<file path="src/rtl/cdb_arbiter.sv">
// cdb_arbiter: round-robin arbiter for the Common Data Bus.
// Grants one requesting functional unit per cycle (combinational ack).
// Latches the winner's result and label, and broadcasts them on the
// following cycle. A grant carrying label 0 is still acknowledged, but
// its broadcast is suppressed and the sticky labelErr flag is raised.
module cdb_arbiter #(
    parameter int N_SRC   = 4,
    parameter int DATA_W  = 32,
    parameter int LABEL_W = 4
) (
    input  logic                       clk,
    input  logic                       nRST,
    input  logic [N_SRC-1:0]           require,
    input  logic [N_SRC*DATA_W-1:0]    dataIn,
    input  logic [N_SRC*LABEL_W-1:0]   labelIn,
    input  logic                       hold,
    output logic [N_SRC-1:0]           requireAC,
    output logic                       BCEN,
    output logic [DATA_W-1:0]          BCdata,
    output logic [LABEL_W-1:0]         BClabel,
    output logic                       labelErr
);

    localparam int PTR_W = (N_SRC > 1) ? $clog2(N_SRC) : 1;

    logic [PTR_W-1:0]   r_ptr;
    logic               r_bcen;
    logic [DATA_W-1:0]  r_bcdata;
    logic [LABEL_W-1:0] r_bclabel;
    logic               r_label_err;

    logic               w_found;
    logic [PTR_W-1:0]   w_gidx;
    logic [N_SRC-1:0]   w_grant;
    logic [DATA_W-1:0]  w_gdata;
    logic [LABEL_W-1:0] w_glabel;
    logic [PTR_W-1:0]   w_ptr_next;

    // Scan requests starting at r_ptr with wrap-around; first hit wins.
    // Reset and hold both suppress the grant entirely.
    always_comb begin
        int idx;
        w_found = 1'b0;
        w_gidx  = '0;
        w_grant = '0;
        idx     = 0;
        for (int k = 0; k < N_SRC; k++) begin
            idx = int'(r_ptr) + k;
            if (idx >= N_SRC) begin
                idx = idx - N_SRC;
            end
            if (!w_found && require[idx]) begin
                w_found = 1'b1;
                w_gidx  = idx[PTR_W-1:0];
            end
        end
        if (hold || nRST) begin
            w_found = 1'b0;
        end
        if (w_found) begin
            w_grant[w_gidx] = 1'b1;
        end
    end

    // Select the winning unit's payload and the next priority index.
    always_comb begin
        w_gdata    = dataIn[w_gidx*DATA_W +: DATA_W];
        w_glabel   = labelIn[w_gidx*LABEL_W +: LABEL_W];
        w_ptr_next = (w_gidx == PTR_W'(N_SRC - 1)) ? '0 : w_gidx + 1'b1;
    end

    // Pointer advance, broadcast latch and sticky label-0 error flag.
    always_ff @(posedge clk) begin
        if (nRST) begin
            r_ptr       <= '0;
            r_bcen      <= 1'b0;
            r_bcdata    <= '0;
            r_bclabel   <= '0;
            r_label_err <= 1'b0;
        end else if (w_found) begin
            r_ptr     <= w_ptr_next;
            r_bcdata  <= w_gdata;
            r_bclabel <= w_glabel;
            r_bcen    <= (w_glabel != '0);
            if (w_glabel == '0) begin
                r_label_err <= 1'b1;
            end
        end else begin
            r_bcen <= 1'b0;
        end
    end

    assign requireAC = w_grant;
    assign BCEN      = r_bcen;
    assign BCdata    = r_bcdata;
    assign BClabel   = r_bclabel;
    assign labelErr  = r_label_err;

endmodule
</file>
<file path="config.mk">
export PLATFORM = asap7
export DESIGN_NAME = cdb_arbiter
export DESIGN_NICKNAME = d
export VERILOG_FILES = /design/src/rtl/cdb_arbiter.sv
export SDC_FILE = /design/constraint.sdc
export NUM_CORES = 1
export LEC_CHECK = 0
export BUFFER_PORTS_ARGS = -buffer_cell BUFx2_ASAP7_75t_R
export CAP_MARGIN = 20
export CORE_MARGIN = 0.5
export CORE_UTILIZATION = 31
export CORNER = WC
export CTS_CLUSTER_SIZE = 14
export DETAILED_ROUTE_END_ITERATION = 10
export HOLD_SLACK_MARGIN = 15.0
export PLACE_DENSITY = 0.67
export SYNTH_ARGS = -nofsm -noshare
export SYNTH_HDL_FRONTEND = slang
export SYNTH_SLANG_ARGS = --single-unit
</file>
<file path="constraint.sdc">
# times in ps, capacitances in fF
create_clock -name clk -period 1090 [get_ports clk]
set_input_delay 218 -clock clk [delete_from_list [all_inputs] [get_ports clk]]
set_output_delay 218 -clock clk [all_outputs]
set_load 3 [all_outputs]
</file>
-- After elaboration in Yosys (flattened, before gate mapping)
Cells that the tools add are included.
Widths: inputs -> output; s select.
- bits in registers: 40
- output and inout bits: 42
- input port bits: 151
- logic and storage cells: 68
- $lt $le $gt $ge: 10
- shift operators: 2
- add/subtract/negate cells: 8
- reductions and logical operators: 12
- muxes and demuxes: 29
- bitwise gates (word level): 1
- eq/ne operators: 1
- operator list (cell ; number):
    $lt 32x4->1 const B ; 4
    $mux 32 ; 4
    $shiftx 128x8->32 ; 1
    $shiftx 16x5->4 ; 1
    $mux 1 ; 14
    $sub 3x3->4 const B ; 3
    $mux 2 ; 5
    $ge 3x3->1 const B ; 3
    $bmux 1 s2 ; 4
    $add 2x2->3 const B ; 2
    $logic_and 1x1->1 ; 4
    $logic_not 4->1 ; 1
    $mux 4 ; 1
    $reduce_bool 4->1 ; 1
    $sub 2x3->4 const B ; 1
    $add 2x1->3 const B ; 1
    $ge 2x3->1 const B ; 1
    $logic_not 1->1 ; 3
    $lt 2x3->1 const B ; 1
    $add 2x1->2 const B ; 1
    $demux 1 s2 ; 1
    $eq 2x2->1 const B ; 1
    $ge 2x1->1 const B ; 1
    $reduce_and 2->1 ; 1
    3 further kinds ; 3

-- Longest topological paths before layout
Gate-level depths: netlist (run 1).
- depth after elaboration: 20
- depth in mapped cells: 10
- gate-level depth less buffers: 6

-- Least setup slack after synthesis (run 1)
No wires, ideal clock.
- path type: in2out
- start point: input require[1]
- end point: output requireAC[0]
- path buffers: 3
- cell stages on the path: 7
- slack: 394.8 ps
- required time: 872.0 ps
- arrival time: 477.2 ps
- path through: AND2x2 OR3x1 BUFx6f OR3x1 BUFx6f BUFx12f AND3x1
- word-level cells in the longest chain between the ends: 18
- elaborated cells on any way between the ends: 33
- those cells by class: order compare (2); mux (24); reduce/logical (7)
- RTL lines (element ; RTL line ; RTL):
    start, declared ; 13 ; input logic [N_SRC-1:0] require,
    $bmux 1 s2 ; 52 ; if (!w_found && require[idx]) begin
    $mux 1 (implied by the code) (2 in a row) ; 52 ;
    $mux 1 ; 52 ;
    $logic_not 1->1 ; 52 ;
    $logic_and 1x1->1 ; 52 ;
    $mux 1 ; 52 ;
    $logic_not 1->1 ; 52 ;
    $logic_and 1x1->1 ; 52 ;
    $mux 1 ; 52 ;
    $logic_not 1->1 ; 52 ;
    $logic_and 1x1->1 ; 52 ;
    $mux 2 ; 52 ;
    $lt 2x3->1 (implied by the code) or $ge 2x1->1 (tied branches) ; 61 ; w_grant[w_gidx] = 1'b1;
    $logic_and 1x1->1 (implied by the code) ; 61 ;
    $mux 1 (implied by the code) ; 61 ;
    $demux 1 s2 ; 61 ;
    $mux 4 (*) ; 60 ; if (w_found) begin
    end, declared ; 17 ; output logic [N_SRC-1:0] requireAC,
Every way passes the cells marked *; elsewhere a longest branch is shown, timed or not. The select of a mux whose other input is x is not followed.

-- Worst setup path in the final report (run 1)
- start point: input require[0]
- end point: output requireAC[3]
Same word-level chain as after synthesis.

==> parameters.txt, run 1 <==
Parameter                              Value

Status
  Status    completed

Timing
  Final worst path period need    791.3 ps
  Worst relative slew slack    30.30%
  Worst hold slack    94.37 ps
  Number of failing hold endpoints at the final stage    0
  Total setup violations reported at the end of the flow    0
  Final period util    between 70% and 80%
  Aggregate negative setup slack    0 ps
  Final Max Slew Viols    0
  Unrepaired setup endpoints after global routing    false
  Slew at the pin with the worst max-slew slack    around 220 ps
  Least setup slack across all paths after layout    about 300 ps
  Max Clock Skew    roughly 6 ps
  Highest achievable clock rate    about 1.3 GHz

Critical path
  Cell family with most CP delay    compound AO/OA/AOI/OAI gates
  Longest individual stage delay on the worst path    130 ps
  Number of cells traversed by the worst register-to-register path    7
  Worst reg2reg path startpoint    r_ptr[1]
  Critical path data required time    approximately 870 ps
  Crit-path slowest cell    OA21x2_ASAP7_75t_R
  Critical path, cell by cell    BUFx2 -> AO21x1 -> NAND2x1 -> OA21x2 -> AND3x1 -> BUFx2
  Critical Setup Path Class    in2out
  Buffers and inverters on the worst path    2
  Critical register-to-register path endpoint    BCdata[0]
  Arrival time reported for the critical path endpoint    between 500 and 600 ps
  Endpoint class of the critical path    output port
  Most numerous cell on the critical path    BUFx2_ASAP7_75t_R
  Critical Path Start Type    primary input
  Crit Path Max Fanout    34
  Slack of the worst reg-to-reg path    between 400 and 500 ps

Synth
  Number of distinct library cells after synthesis    26
  Warnings, synthesis    1
  Library cell with the largest summed area after synthesis    DFFHQNx1_ASAP7_75t_R
  Synthesized netlist cell count    444
  Flop and latch count out of synthesis    40
  Top post-synthesis cells by area    DFFHQNx1_ASAP7_75t_R (24%), AND2x2_ASAP7_75t_R (22%), OR3x1_ASAP7_75t_R (9.9%)
  Total nets after synthesis    roughly 600
  Post-Syn Area per Cell    roughly 0.11 sq um
  Area of the mapped netlist    49.49 sq um
  Area share of the leading cell type in the synthesized netlist    between 20% and 30%
  Sequential-to-total area share from yosys stat    23.57%

Clock tree
  Number of buffers inserted by hold repair at cts    0
  Total clock buffers created by CTS    5
  Number of levels the H-tree was split into    2
  Post-CTS Repair Setup Buffers    0
  PostCTS Resize Cnt    0
  Clock slew at the register clock pins of the worst setup and hold paths    36 ps
  # clock sinks    40
  CTS Root Buffer Type    BUFx4_ASAP7_75t_R
  Clk buf depth    2
  CTS tree    done
  Source-to-sink clock delay at the later pin of the worst-skew pair    between 80 and 90 ps

Power and ir drop
  Sequential group share of total power    between 30% and 40%
  Maximum ir drop on the vdd rail    roughly 650 uV
  PwrDens    just under 2000 nW/um^2
  Part of the total power dissipated in the clock network    17.7%
  Net switching share of the total power    roughly 32%
  Net switching power figure    0.03923 mW
  Share of total power in combinational logic    48.1%
  Internal power of the cells    around 0.08 mW
  Reported leakage power    730.0 nW

Routing
  Remaining design rule violation count    0
  Average routed wire per standard cell    1.852 um
  Number of optimization iterations in the first detailed-route pass    4
  Count of nets left with antenna violations after detail routing    0
  Total detailed-routing wirelength    about 1300 um
  DR vias    4413
  Violation count after the first detailed-route iteration    71
  Vias/cell    about 6.5

GRT
  Gr ovfl total    0
  First-pass GRT wire length    between 1500 and 2000 um
  Maximum number of pins on one net before global-route repair    61
  Number of global-route vias before repair    between 4000 and 5000
  GR Util All Layers    between 7 and 8%

Floorplan
  Overall die area    around 190 sq um
  Number of cell rows    46
  Top-level port count    slightly below 200
  Area of the placeable core    between 150 and 200 sq um
  Initial core utilization    between 30% and 40%
  Width of the chip    13.63 um
  Die height    roughly 14 um

Finish
  Antenna diodes    0
  Sequential cell area in the final layout    around 12 sq um
  Share of layout cells above drive strength 1    around 60%
  Final instance area    61.27 sq um
  Synthesis-to-layout area growth    23.81%
  Layout fillers    approximately 800
  Final Net Count    roughly 740
  Combined area of the multi-input logic cells    29.73 sq um

Min path
  Number of cells on the worst hold path    2
  Min-delay src    BCdata[3]
  Classification of the worst-slack hold path    reg2reg
  Worst Hold Endpoint    BCdata[3]

Placement
  HPWL Detailed    959.7 um
  Port-buffer cells    around 190
  Routability congestion estimate    around 0.55
  Cell area after placement    approximately 60 sq um
  Setup WS pre-CTS    about 300 ps

Run
  Total of max-cap violations    0
==> worst register-to-register path, delay by kind of cell, from the launching register on <==
kind,cells,stage delay (ps)
AO/OA/AOI/OAI,4,228
buffers and inverters,2,188
flip-flops,1,122
AND/OR/NAND/NOR,1,85
==> registers in the layout, indices dropped and copies added, names as in the netlist <==
signal    flops
BCdata       32
BClabel       4
BCEN          1
r_ptr         2
labelErr      1
==> power by group through the flow <==
stage / Clock, mW / Combinational (mW) / Sequential (mW)
2_1_floorplan: 0 / 0.0504 / 0.0424
5_1_grt: 0.0232 / 0.0612 / 0.0415
4_1_cts: 0.0224 / 0.0587 / 0.0413
3_5_place_dp: 0 / 0.0585 / 0.0427
6_report: 0.0215 / 0.0583 / 0.0414
3_3_place_gp: 0 / 0.0579 / 0.0427
==> final cells by class <==
cell class / count / area share (%)
Clock buffer: 7 / 1.285
Clock inverter: 1 / 0.1190
Inverter: 44 / 3.141
Multi-Input combinational cell: 296 / 48.52
Sequential cell: 40 / 19.04
Timing Repair Buffer: 197 / 23.51
Tap cell: 92 / 4.379
==> worst max-delay path by stage <==
stage	startpoint	to	slack, ps	cells after the start
floorplan	require[1]	requireAC[0]	395	7
global placement	require[0]	requireAC[3]	306	6
detailed placement	require[0]	requireAC[2]	301	6
CTS	require[0]	requireAC[2]	301	6
global route	require[0]	requireAC[3]	282	6
finish	require[0]	requireAC[3]	299	6
==> per-stage QoR <==
| step | total power [mW] | utilization, % | std cells |
|---|---|---|---|
| 6_report | 0.1212 | 39.21 | 677 |
| 3_3_place_gp | 0.1005 | 38.65 | 669 |
| 4_1_cts | 0.1224 | 39.21 | 677 |
| 5_1_grt | 0.1259 | 39.21 | 677 |
| 3_5_place_dp | 0.1012 | 38.65 | 669 |
| 2_1_floorplan | 0.09282 | - | 444 |
==> Yosys cell counts <==
| cell type | instances |
|---|---|
| NOR2x1_ASAP7_75t_R | 3 |
| BUFx3_ASAP7_75t_R | 24 |
| OR3x1_ASAP7_75t_R | 56 |
| AND2x2_ASAP7_75t_R | 122 |
| BUFx6f_ASAP7_75t_R | 5 |
| XNOR2x2_ASAP7_75t_R | 1 |
| BUFx4f_ASAP7_75t_R | 1 |
| AO22x1_ASAP7_75t_R | 1 |
| OA211x2_ASAP7_75t_R | 11 |
| BUFx12f_ASAP7_75t_R | 4 |
| AO21x1_ASAP7_75t_R | 12 |
| OA31x2_ASAP7_75t_R | 13 |
| AOI21x1_ASAP7_75t_R | 8 |
| OA21x2_ASAP7_75t_R | 6 |
| AND3x1_ASAP7_75t_R | 13 |
| DFFHQNx1_ASAP7_75t_R | 40 |
| INVx1_ASAP7_75t_R | 44 |
| OAI21x1_ASAP7_75t_R | 8 |
| AOI211x1_ASAP7_75t_R | 1 |
| AO221x1_ASAP7_75t_R | 1 |
| BUFx2_ASAP7_75t_R | 30 |
| OR2x2_ASAP7_75t_R | 1 |
| AOI221x1_ASAP7_75t_R | 1 |
| AND4x1_ASAP7_75t_R | 3 |
| NAND2x1_ASAP7_75t_R | 7 |
| AO32x1_ASAP7_75t_R | 28 |
==> metal layers <==
metal,routed length (um),up-vias,global-route usage (%)
M7,0,-,0
M6,0,0,0
M5,73,2,2.807
M4,133,121,2.432
M3,595,337,16.50
M2,451,2199,16.78
M1,-,1754,-
==> kinds of logic (layout without fill, tap and decap cells) <==
kind of cell | Yosys count | after routing | synth area share, %
XOR/XNOR | 1 | 1 | 0.3241
AND/OR/NAND/NOR | 205 | 205 | 36.33
buffers and inverters | 108 | 249 | 16.38
AO/OA/AOI/OAI | 90 | 90 | 23.39
flip-flops | 40 | 40 | 23.57
==> layout by cell type, fill, tap and decap left out <==
cell	Yosys	final
BUFx2_ASAP7_75t_R	30	197
AND2x2_ASAP7_75t_R	122	122
OR3x1_ASAP7_75t_R	56	56
INVx1_ASAP7_75t_R	44	44
DFFHQNx1_ASAP7_75t_R	40	40
AO32x1_ASAP7_75t_R	28	28
AND3x1_ASAP7_75t_R	13	13
OA31x2_ASAP7_75t_R	13	13
AO21x1_ASAP7_75t_R	12	12
OA211x2_ASAP7_75t_R	11	11
AOI21x1_ASAP7_75t_R	8	8
OAI21x1_ASAP7_75t_R	8	8
NAND2x1_ASAP7_75t_R	7	7
OA21x2_ASAP7_75t_R	6	6
BUFx4_ASAP7_75t_R	0	5
AND4x1_ASAP7_75t_R	3	3
NOR2x1_ASAP7_75t_R	3	3
AOI221x1_ASAP7_75t_R	1	1
AO221x2_ASAP7_75t_R	0	1
OR2x2_ASAP7_75t_R	1	1
XNOR2x2_ASAP7_75t_R	1	1
AOI211x1_ASAP7_75t_R	1	1
AO22x1_ASAP7_75t_R	1	1
BUFx10_ASAP7_75t_R	0	1
INVx3_ASAP7_75t_R	0	1
BUFx5_ASAP7_75t_R	0	1
Note: power is estimated with default switching activity, not from simulation.
==> inputs of run 2 (changes only) <==
==> constraint.sdc (replaced) <==
# times in ps, capacitances in fF
create_clock -name clk -period 768 [get_ports clk]
set_input_delay 153.6 -clock clk [delete_from_list [all_inputs] [get_ports clk]]
set_output_delay 153.6 -clock clk [all_outputs]
set_load 3 [all_outputs]
==> run 2 against run 1 <==
Against the previous run:
- critical path depth decreased by 1
- wire length about the same
- sequential power increased by 42%
- critical endpoint is now requireAC[2]
- combinational power increased by 42%
==> parameters.txt, run 2 (synthesized netlist as in run 1, its figures left out) <==
Parameter                              Value

Critical path
  Number of cells traversed by the worst register-to-register path    7
  Critical path, cell by cell    AO21x1 -> NAND2x1 -> OA21x2 -> AND3x1 -> BUFx2
  Critical Path Start Type    flip-flop
  Endpoint class of the critical path    output port
  Crit-path slowest cell    DFFHQNx1_ASAP7_75t_R
  Slack of the worst reg-to-reg path    198 ps
  Buffers and inverters on the worst path    1
  Critical Setup Path Class    reg2out
  Worst reg2reg path startpoint    r_ptr[0]
  Critical register-to-register path endpoint    BCdata[29]
  Crit Path Max Fanout    19
  Cell family with most CP delay    compound AO/OA/AOI/OAI gates
  Longest individual stage delay on the worst path    117 ps
  Arrival time reported for the critical path endpoint    ~490 ps
  Critical path data required time    approximately 600 ps

Floorplan
  Area of the placeable core    ~160 sq um
  Top-level port count    ~190
  Initial core utilization    31.67%
  Die height    13.63 um
  Overall die area    ~190 sq um
  Width of the chip    around 14 um
  Number of cell rows    46

Finish
  Flip-flop count of the largest register, all copies and words added    32
  Share of layout cells above drive strength 1    between 60% and 70%
  Layout fillers    810
  Antenna diodes    0
  Top library cells by usage in the layout, fill and taps aside    BUFx2_ASAP7_75t_R (204), AND2x2_ASAP7_75t_R (122), OR3x1_ASAP7_75t_R (56), INVx1_ASAP7_75t_R (44), DFFHQNx1_ASAP7_75t_R (40)
  Final instance area    between 60 and 70 sq um
  Combined area of the multi-input logic cells    29.73 sq um
  End-of-flow core utilization    between 30% and 40%
  Sequential cell area in the final layout    11.66 sq um
  Leading cell type in the layout, fill and taps excluded    BUFx2_ASAP7_75t_R
  Final Net Count    741
  Synthesis-to-layout area growth    24.45%
  Final cell count without fillers    around 680

Power and ir drop
  Reported leakage power    between 700 and 800 nW
  PwrDens    between 2000 and 3000 nW/um^2
  PnR Total Power    0.1710 mW
  Maximum ir drop on the vdd rail    slightly below 800 uV

Timing
  Least setup slack across all paths after layout    123.9 ps
  Aggregate negative setup slack    0 ps
  Total setup violations reported at the end of the flow    0
  Final worst path period need    roughly 640 ps
  Final period util    between 80% and 90%
  Max Clock Skew    6.225 ps
  Worst hold slack    approximately 94 ps
  Unrepaired setup endpoints after global routing    false
  Final Max Slew Viols    0
  Worst relative slew slack    18.30%
  Highest achievable clock rate    approximately 1.6 GHz
  Number of failing hold endpoints at the final stage    0
  Slew at the pin with the worst max-slew slack    about 260 ps

Clock tree
  PostCTS Resize Cnt    0
  Clk buf depth    2
  Number of levels the H-tree was split into    2
  Post-CTS Repair Setup Buffers    0
  CTS tree    done
  Total clock buffers created by CTS    5
  Clock slew at the register clock pins of the worst setup and hold paths    around 36 ps
  Source-to-sink clock delay at the later pin of the worst-skew pair    a little over 80 ps
  Number of buffers inserted by hold repair at cts    0
  CTS Root Buffer Type    BUFx4_ASAP7_75t_R
  # clock sinks    40

Placement
  Routability congestion estimate    0.5602
  Setup WS pre-CTS    129.2 ps
  Port-buffer cells    192
  Cell area after placement    60.80 sq um
  Cell count after placement    675
  HPWL Detailed    994.7 um

Min path
  Number of cells on the worst hold path    2
  Min-delay src    BCdata[4]
  Classification of the worst-slack hold path    reg2reg
  Worst Hold Endpoint    BCdata[4]

Routing
  Average routed wire per standard cell    between 1.5 and 2 um
  Total detailed-routing wirelength    between 1000 and 1500 um
  Remaining design rule violation count    0
  Vias/cell    around 6.5
  Count of nets left with antenna violations after detail routing    0
  Routed length on M2    between 400 and 500 um
  DR vias    4437
  Total length of routed M3 wires    approximately 590 um
  Violation count after the first detailed-route iteration    66
  Number of optimization iterations in the first detailed-route pass    3
  Detail Route M4 WL    around 120 um

GRT
  Number of global-route vias before repair    approximately 4400
  Maximum number of pins on one net before global-route repair    50
  Gr ovfl total    0
  GR Util All Layers    under 10%
  First-pass GRT wire length    ~1900 um

Run
  Total of max-cap violations    0

Status
  Status    completed
## run 2: changes by cell type in the layout (fill, tap and decap cells not counted)
cell / delta
BUFx5_ASAP7_75t_R: -1
BUFx2_ASAP7_75t_R: +7
INVx3_ASAP7_75t_R: -1
## run 2: per-layer routing
metal | vias to the layer above | track usage (%) | part of all wire, %
M4 | 112 | 1.796 | 9.3
M1 | 1765 | - | -
M3 | 320 | 16.42 | 47
M5 | 0 | 2.693 | 5.7
M2 | 2240 | 17.81 | 38
M7 | - | 0 | 0
M6 | 0 | 0 | 0
## run 2: worst min-delay path, stage by stage (launching register included)
cell,delay [ps]
DFFHQNx1_ASAP7_75t_R,74
INVx1_ASAP7_75t_R,14
AO32x1_ASAP7_75t_R,29
## run 2: layout make-up
type	instances	area share [%]
Timing Repair Buffer	203	24.03
Clock buffer	7	1.278
Multi-Input combinational cell	296	48.27
Sequential cell	40	18.94
Tap cell	92	4.356
Inverter	44	3.125
## run 2: worst max-delay path by stage
stage / startpoint / endpoint / slack, ps / depth (start not counted)
6_report: r_ptr[0] / requireAC[2] / 124 / 5
5_1_grt: r_ptr[0] / requireAC[2] / 105 / 5
4_1_cts: r_ptr[0] / requireAC[3] / 124 / 5
3_5_place_dp: require[3] / BCdata[23] / 129 / 8
3_3_place_gp: require[3] / BCdata[1] / 141 / 8
2_1_floorplan: require[1] / requireAC[0] / 202 / 7
## run 2: power by group
group	internal, mW	switching, mW
sequential	0.0564	0.00214
clock	0.0145	0.0148
combinational	0.0442	0.0382
total	0.115	0.0552
==> inputs of run 3 (changes only) <==
--- a/config.mk
+++ b/config.mk
@@ -13,7 +13,7 @@
 export CTS_CLUSTER_SIZE = 14
 export DETAILED_ROUTE_END_ITERATION = 10
 export HOLD_SLACK_MARGIN = 15.0
-export PLACE_DENSITY = 0.67
+export PLACE_DENSITY = 0.69
 export SYNTH_ARGS = -nofsm -noshare
 export SYNTH_HDL_FRONTEND = slang
 export SYNTH_SLANG_ARGS = --single-unit
==> constraint.sdc (replaced) <==
# times in ps, capacitances in fF
create_clock -name clk -period 535 [get_ports clk]
set_input_delay 107 -clock clk [delete_from_list [all_inputs] [get_ports clk]]
set_output_delay 107 -clock clk [all_outputs]
set_load 3 [all_outputs]
==> run 3 against run 2 <==
Against the previous run:
- clock skew is 0.54 ps lower
- clock power is 53% higher
- worst hold slack worse by 19 ps
- worst setup slack worse by 120 ps
- cell count is 2.5% higher
- sequential share of layout area is 0.44 points lower
- first-iteration DRC count is 53% higher
- sequential power is 43% higher
- clock-buffer cell count stayed put
- sequential cell count stayed put
- largest cell class unchanged
- highest routed layer unchanged
==> parameters.txt, run 3 (synthesized netlist as in run 1, its figures left out) <==
Parameter                              Value

Finish
  Final Net Count    roughly 760
  Share of layout cells above drive strength 1    62.93%
  Flip-flop count of the largest register, all copies and words added    32
  Layout fillers    798
  Synthesis-to-layout area growth    27.43%
  Final cell count without fillers    699
  Top library cells by usage in the layout, fill and taps aside    BUFx2_ASAP7_75t_R (210), AND2x2_ASAP7_75t_R (122), OR3x1_ASAP7_75t_R (56), INVx1_ASAP7_75t_R (44), DFFHQNx1_ASAP7_75t_R (40)
  Final instance area    about 63 sq um
  End-of-flow core utilization    about two fifths
  Leading cell type in the layout, fill and taps excluded    BUFx2_ASAP7_75t_R
  Antenna diodes    0

Power and ir drop
  PnR Total Power    0.2513 mW
  Sequential group share of total power    33.4%
  Share of total power in combinational logic    about half
  Maximum ir drop on the vdd rail    between 900 and 1000 uV
  Reported leakage power    762.9 nW
  PwrDens    ~4000 nW/um^2
  Internal power of the cells    between 0.15 and 0.2 mW
  Net switching share of the total power    roughly a third
  Net switching power figure    around 0.082 mW
  Part of the total power dissipated in the clock network    17.8%

Timing
  Aggregate negative setup slack    0 ps
  Max Clock Skew    roughly 5.7 ps
  Final worst path period need    around 530 ps
  Worst relative slew slack    between 50% and 60%
  Number of failing hold endpoints at the final stage    0
  Slew at the pin with the worst max-slew slack    150.5 ps
  Least setup slack across all paths after layout    4.540 ps
  Total setup violations reported at the end of the flow    0
  Final Max Slew Viols    0
  Final period util    between 90 and 100%
  Worst hold slack    approximately 75 ps
  Unrepaired setup endpoints after global routing    true
  Highest achievable clock rate    between 1.5 and 2 GHz

Placement
  Setup WS pre-CTS    around 14 ps
  Routability congestion estimate    ~0.58
  Cell area after placement    slightly above 60 sq um
  HPWL Detailed    just over 1000 um
  Port-buffer cells    roughly 190
  Cell count after placement    682

Critical path
  Slack of the worst reg-to-reg path    between 20 and 25 ps
  Endpoint class of the critical path    output port
  Longest individual stage delay on the worst path    108 ps
  Critical Setup Path Class    reg2out
  Critical path data required time    428 ps
  Launching instance or port of the critical path    r_ptr[1]
  Critical register-to-register path endpoint    BCdata[26]
  Critical path, cell by cell    AND2x2 -> AO21x1 -> AOI221x1 -> BUFx6f -> AND3x1 -> BUFx3
  Arrival time reported for the critical path endpoint    about 420 ps
  Termination of the worst setup path    requireAC[1]
  Critical Path Start Type    flip-flop
  Crit-path slowest cell    DFFHQNx1_ASAP7_75t_R
  Worst reg2reg path startpoint    r_ptr[1]
  Crit Path Max Fanout    6
  Number of cells traversed by the worst register-to-register path    8

Clock tree
  Source-to-sink clock delay at the later pin of the worst-skew pair    ~82 ps
  Number of levels the H-tree was split into    2
  CTS Root Buffer Type    BUFx4_ASAP7_75t_R
  CTS tree    done
  Number of buffers inserted by hold repair at cts    0
  Clk buf depth    2
  Total clock buffers created by CTS    5
  # clock sinks    40
  Clock slew at the register clock pins of the worst setup and hold paths    about 37 ps

Status
  Status    completed

Min path
  Classification of the worst-slack hold path    in2reg

GRT
  Number of global-route vias before repair    ~4500
  Maximum number of pins on one net before global-route repair    49
  Gr ovfl total    0
  GR Util All Layers    approximately 8.3%
  First-pass GRT wire length    1944 um

Run
  Total of max-cap violations    0

Floorplan
  Number of cell rows    46
  Initial core utilization    roughly a third
  Width of the chip    13.63 um
  Area of the placeable core    ~160 sq um
  Top-level port count    ~190
  Die height    13.63 um
  Overall die area    ~190 sq um

Routing
  Average routed wire per standard cell    1.841 um
  Number of optimization iterations in the first detailed-route pass    3
  Vias/cell    between 6 and 7
  Violation count after the first detailed-route iteration    about 100
  Count of nets left with antenna violations after detail routing    0
  Remaining design rule violation count    0
  Total detailed-routing wirelength    approximately 1300 um
  DR vias    about 4500
-- run 3: changes by cell type in the layout (fill, tap and decap cells not counted) --
cell,delta
BUFx3_ASAP7_75t_R,+8
BUFx6f_ASAP7_75t_R,+1
BUFx2_ASAP7_75t_R,+6
BUFx5_ASAP7_75t_R,+1
INVx3_ASAP7_75t_R,+1
-- run 3: power by group through the flow --
stage / combinational [mW] / sequential (mW) / clock, mW
global placement: 0.119 / 0.0867 / 0
detailed placement: 0.121 / 0.0867 / 0
finish: 0.123 / 0.0838 / 0.0447
CTS: 0.123 / 0.0838 / 0.0462
floorplan: 0.102 / 0.0863 / 0
global route: 0.129 / 0.0841 / 0.0485
-- run 3: routing by layer --
metal | track usage [%] | wire length [um] | part of all wire (%) | up-vias
M7 | 0 | 0 | 0 | -
M6 | 0 | 0 | 0 | 0
M5 | 3.172 | 85 | 6.6 | 0
M4 | 2.322 | 131 | 10 | 124
M3 | 17.01 | 601 | 47 | 329
M2 | 17.52 | 469 | 36 | 2275
M1 | - | - | - | 1798
-- run 3: area by class of cell --
class | instances | area, sq um | area share (%)
Inverter | 44 | 1.925 | 3.052
Timing Repair Buffer | 219 | 16.20 | 25.69
Clock inverter | 1 | 0.07290 | 0.1156
Multi-Input combinational cell | 296 | 29.73 | 47.14
Sequential cell | 40 | 11.66 | 18.50
Clock buffer | 7 | 0.7873 | 1.249
Tap cell | 92 | 2.683 | 4.254
-- run 3: what timing repair did --
| item | 4_1_cts | 5_1_grt |
|---|---|---|
| setup endpoints to repair | 4 | 4 |
| resized for setup | 1 | 3 |
| setup buffers | 5 | 4 |
| pin swaps | 0 | 5 |
-- run 3: critical path: cells and delay by family, from the launching register on --
family                 cells  cell delay, ps
buffers and inverters      2              71
DFF                        1             108
and+or+nand+nor            2              87
AOI/OAI and AO/OA          2              74
-- run 3: how the worst min path moves through the flow --
stage	from	end	slack (ps)	cells after the start
2_1_floorplan	BCdata[0]	BCdata[0]	112	2
3_3_place_gp	BCdata[31]	BCdata[31]	94	2
3_5_place_dp	BCdata[18]	BCdata[18]	95	2
4_1_cts	nRST	BClabel[2]	72	2
5_1_grt	nRST	BClabel[1]	73	2
6_report	nRST	BClabel[1]	75	2
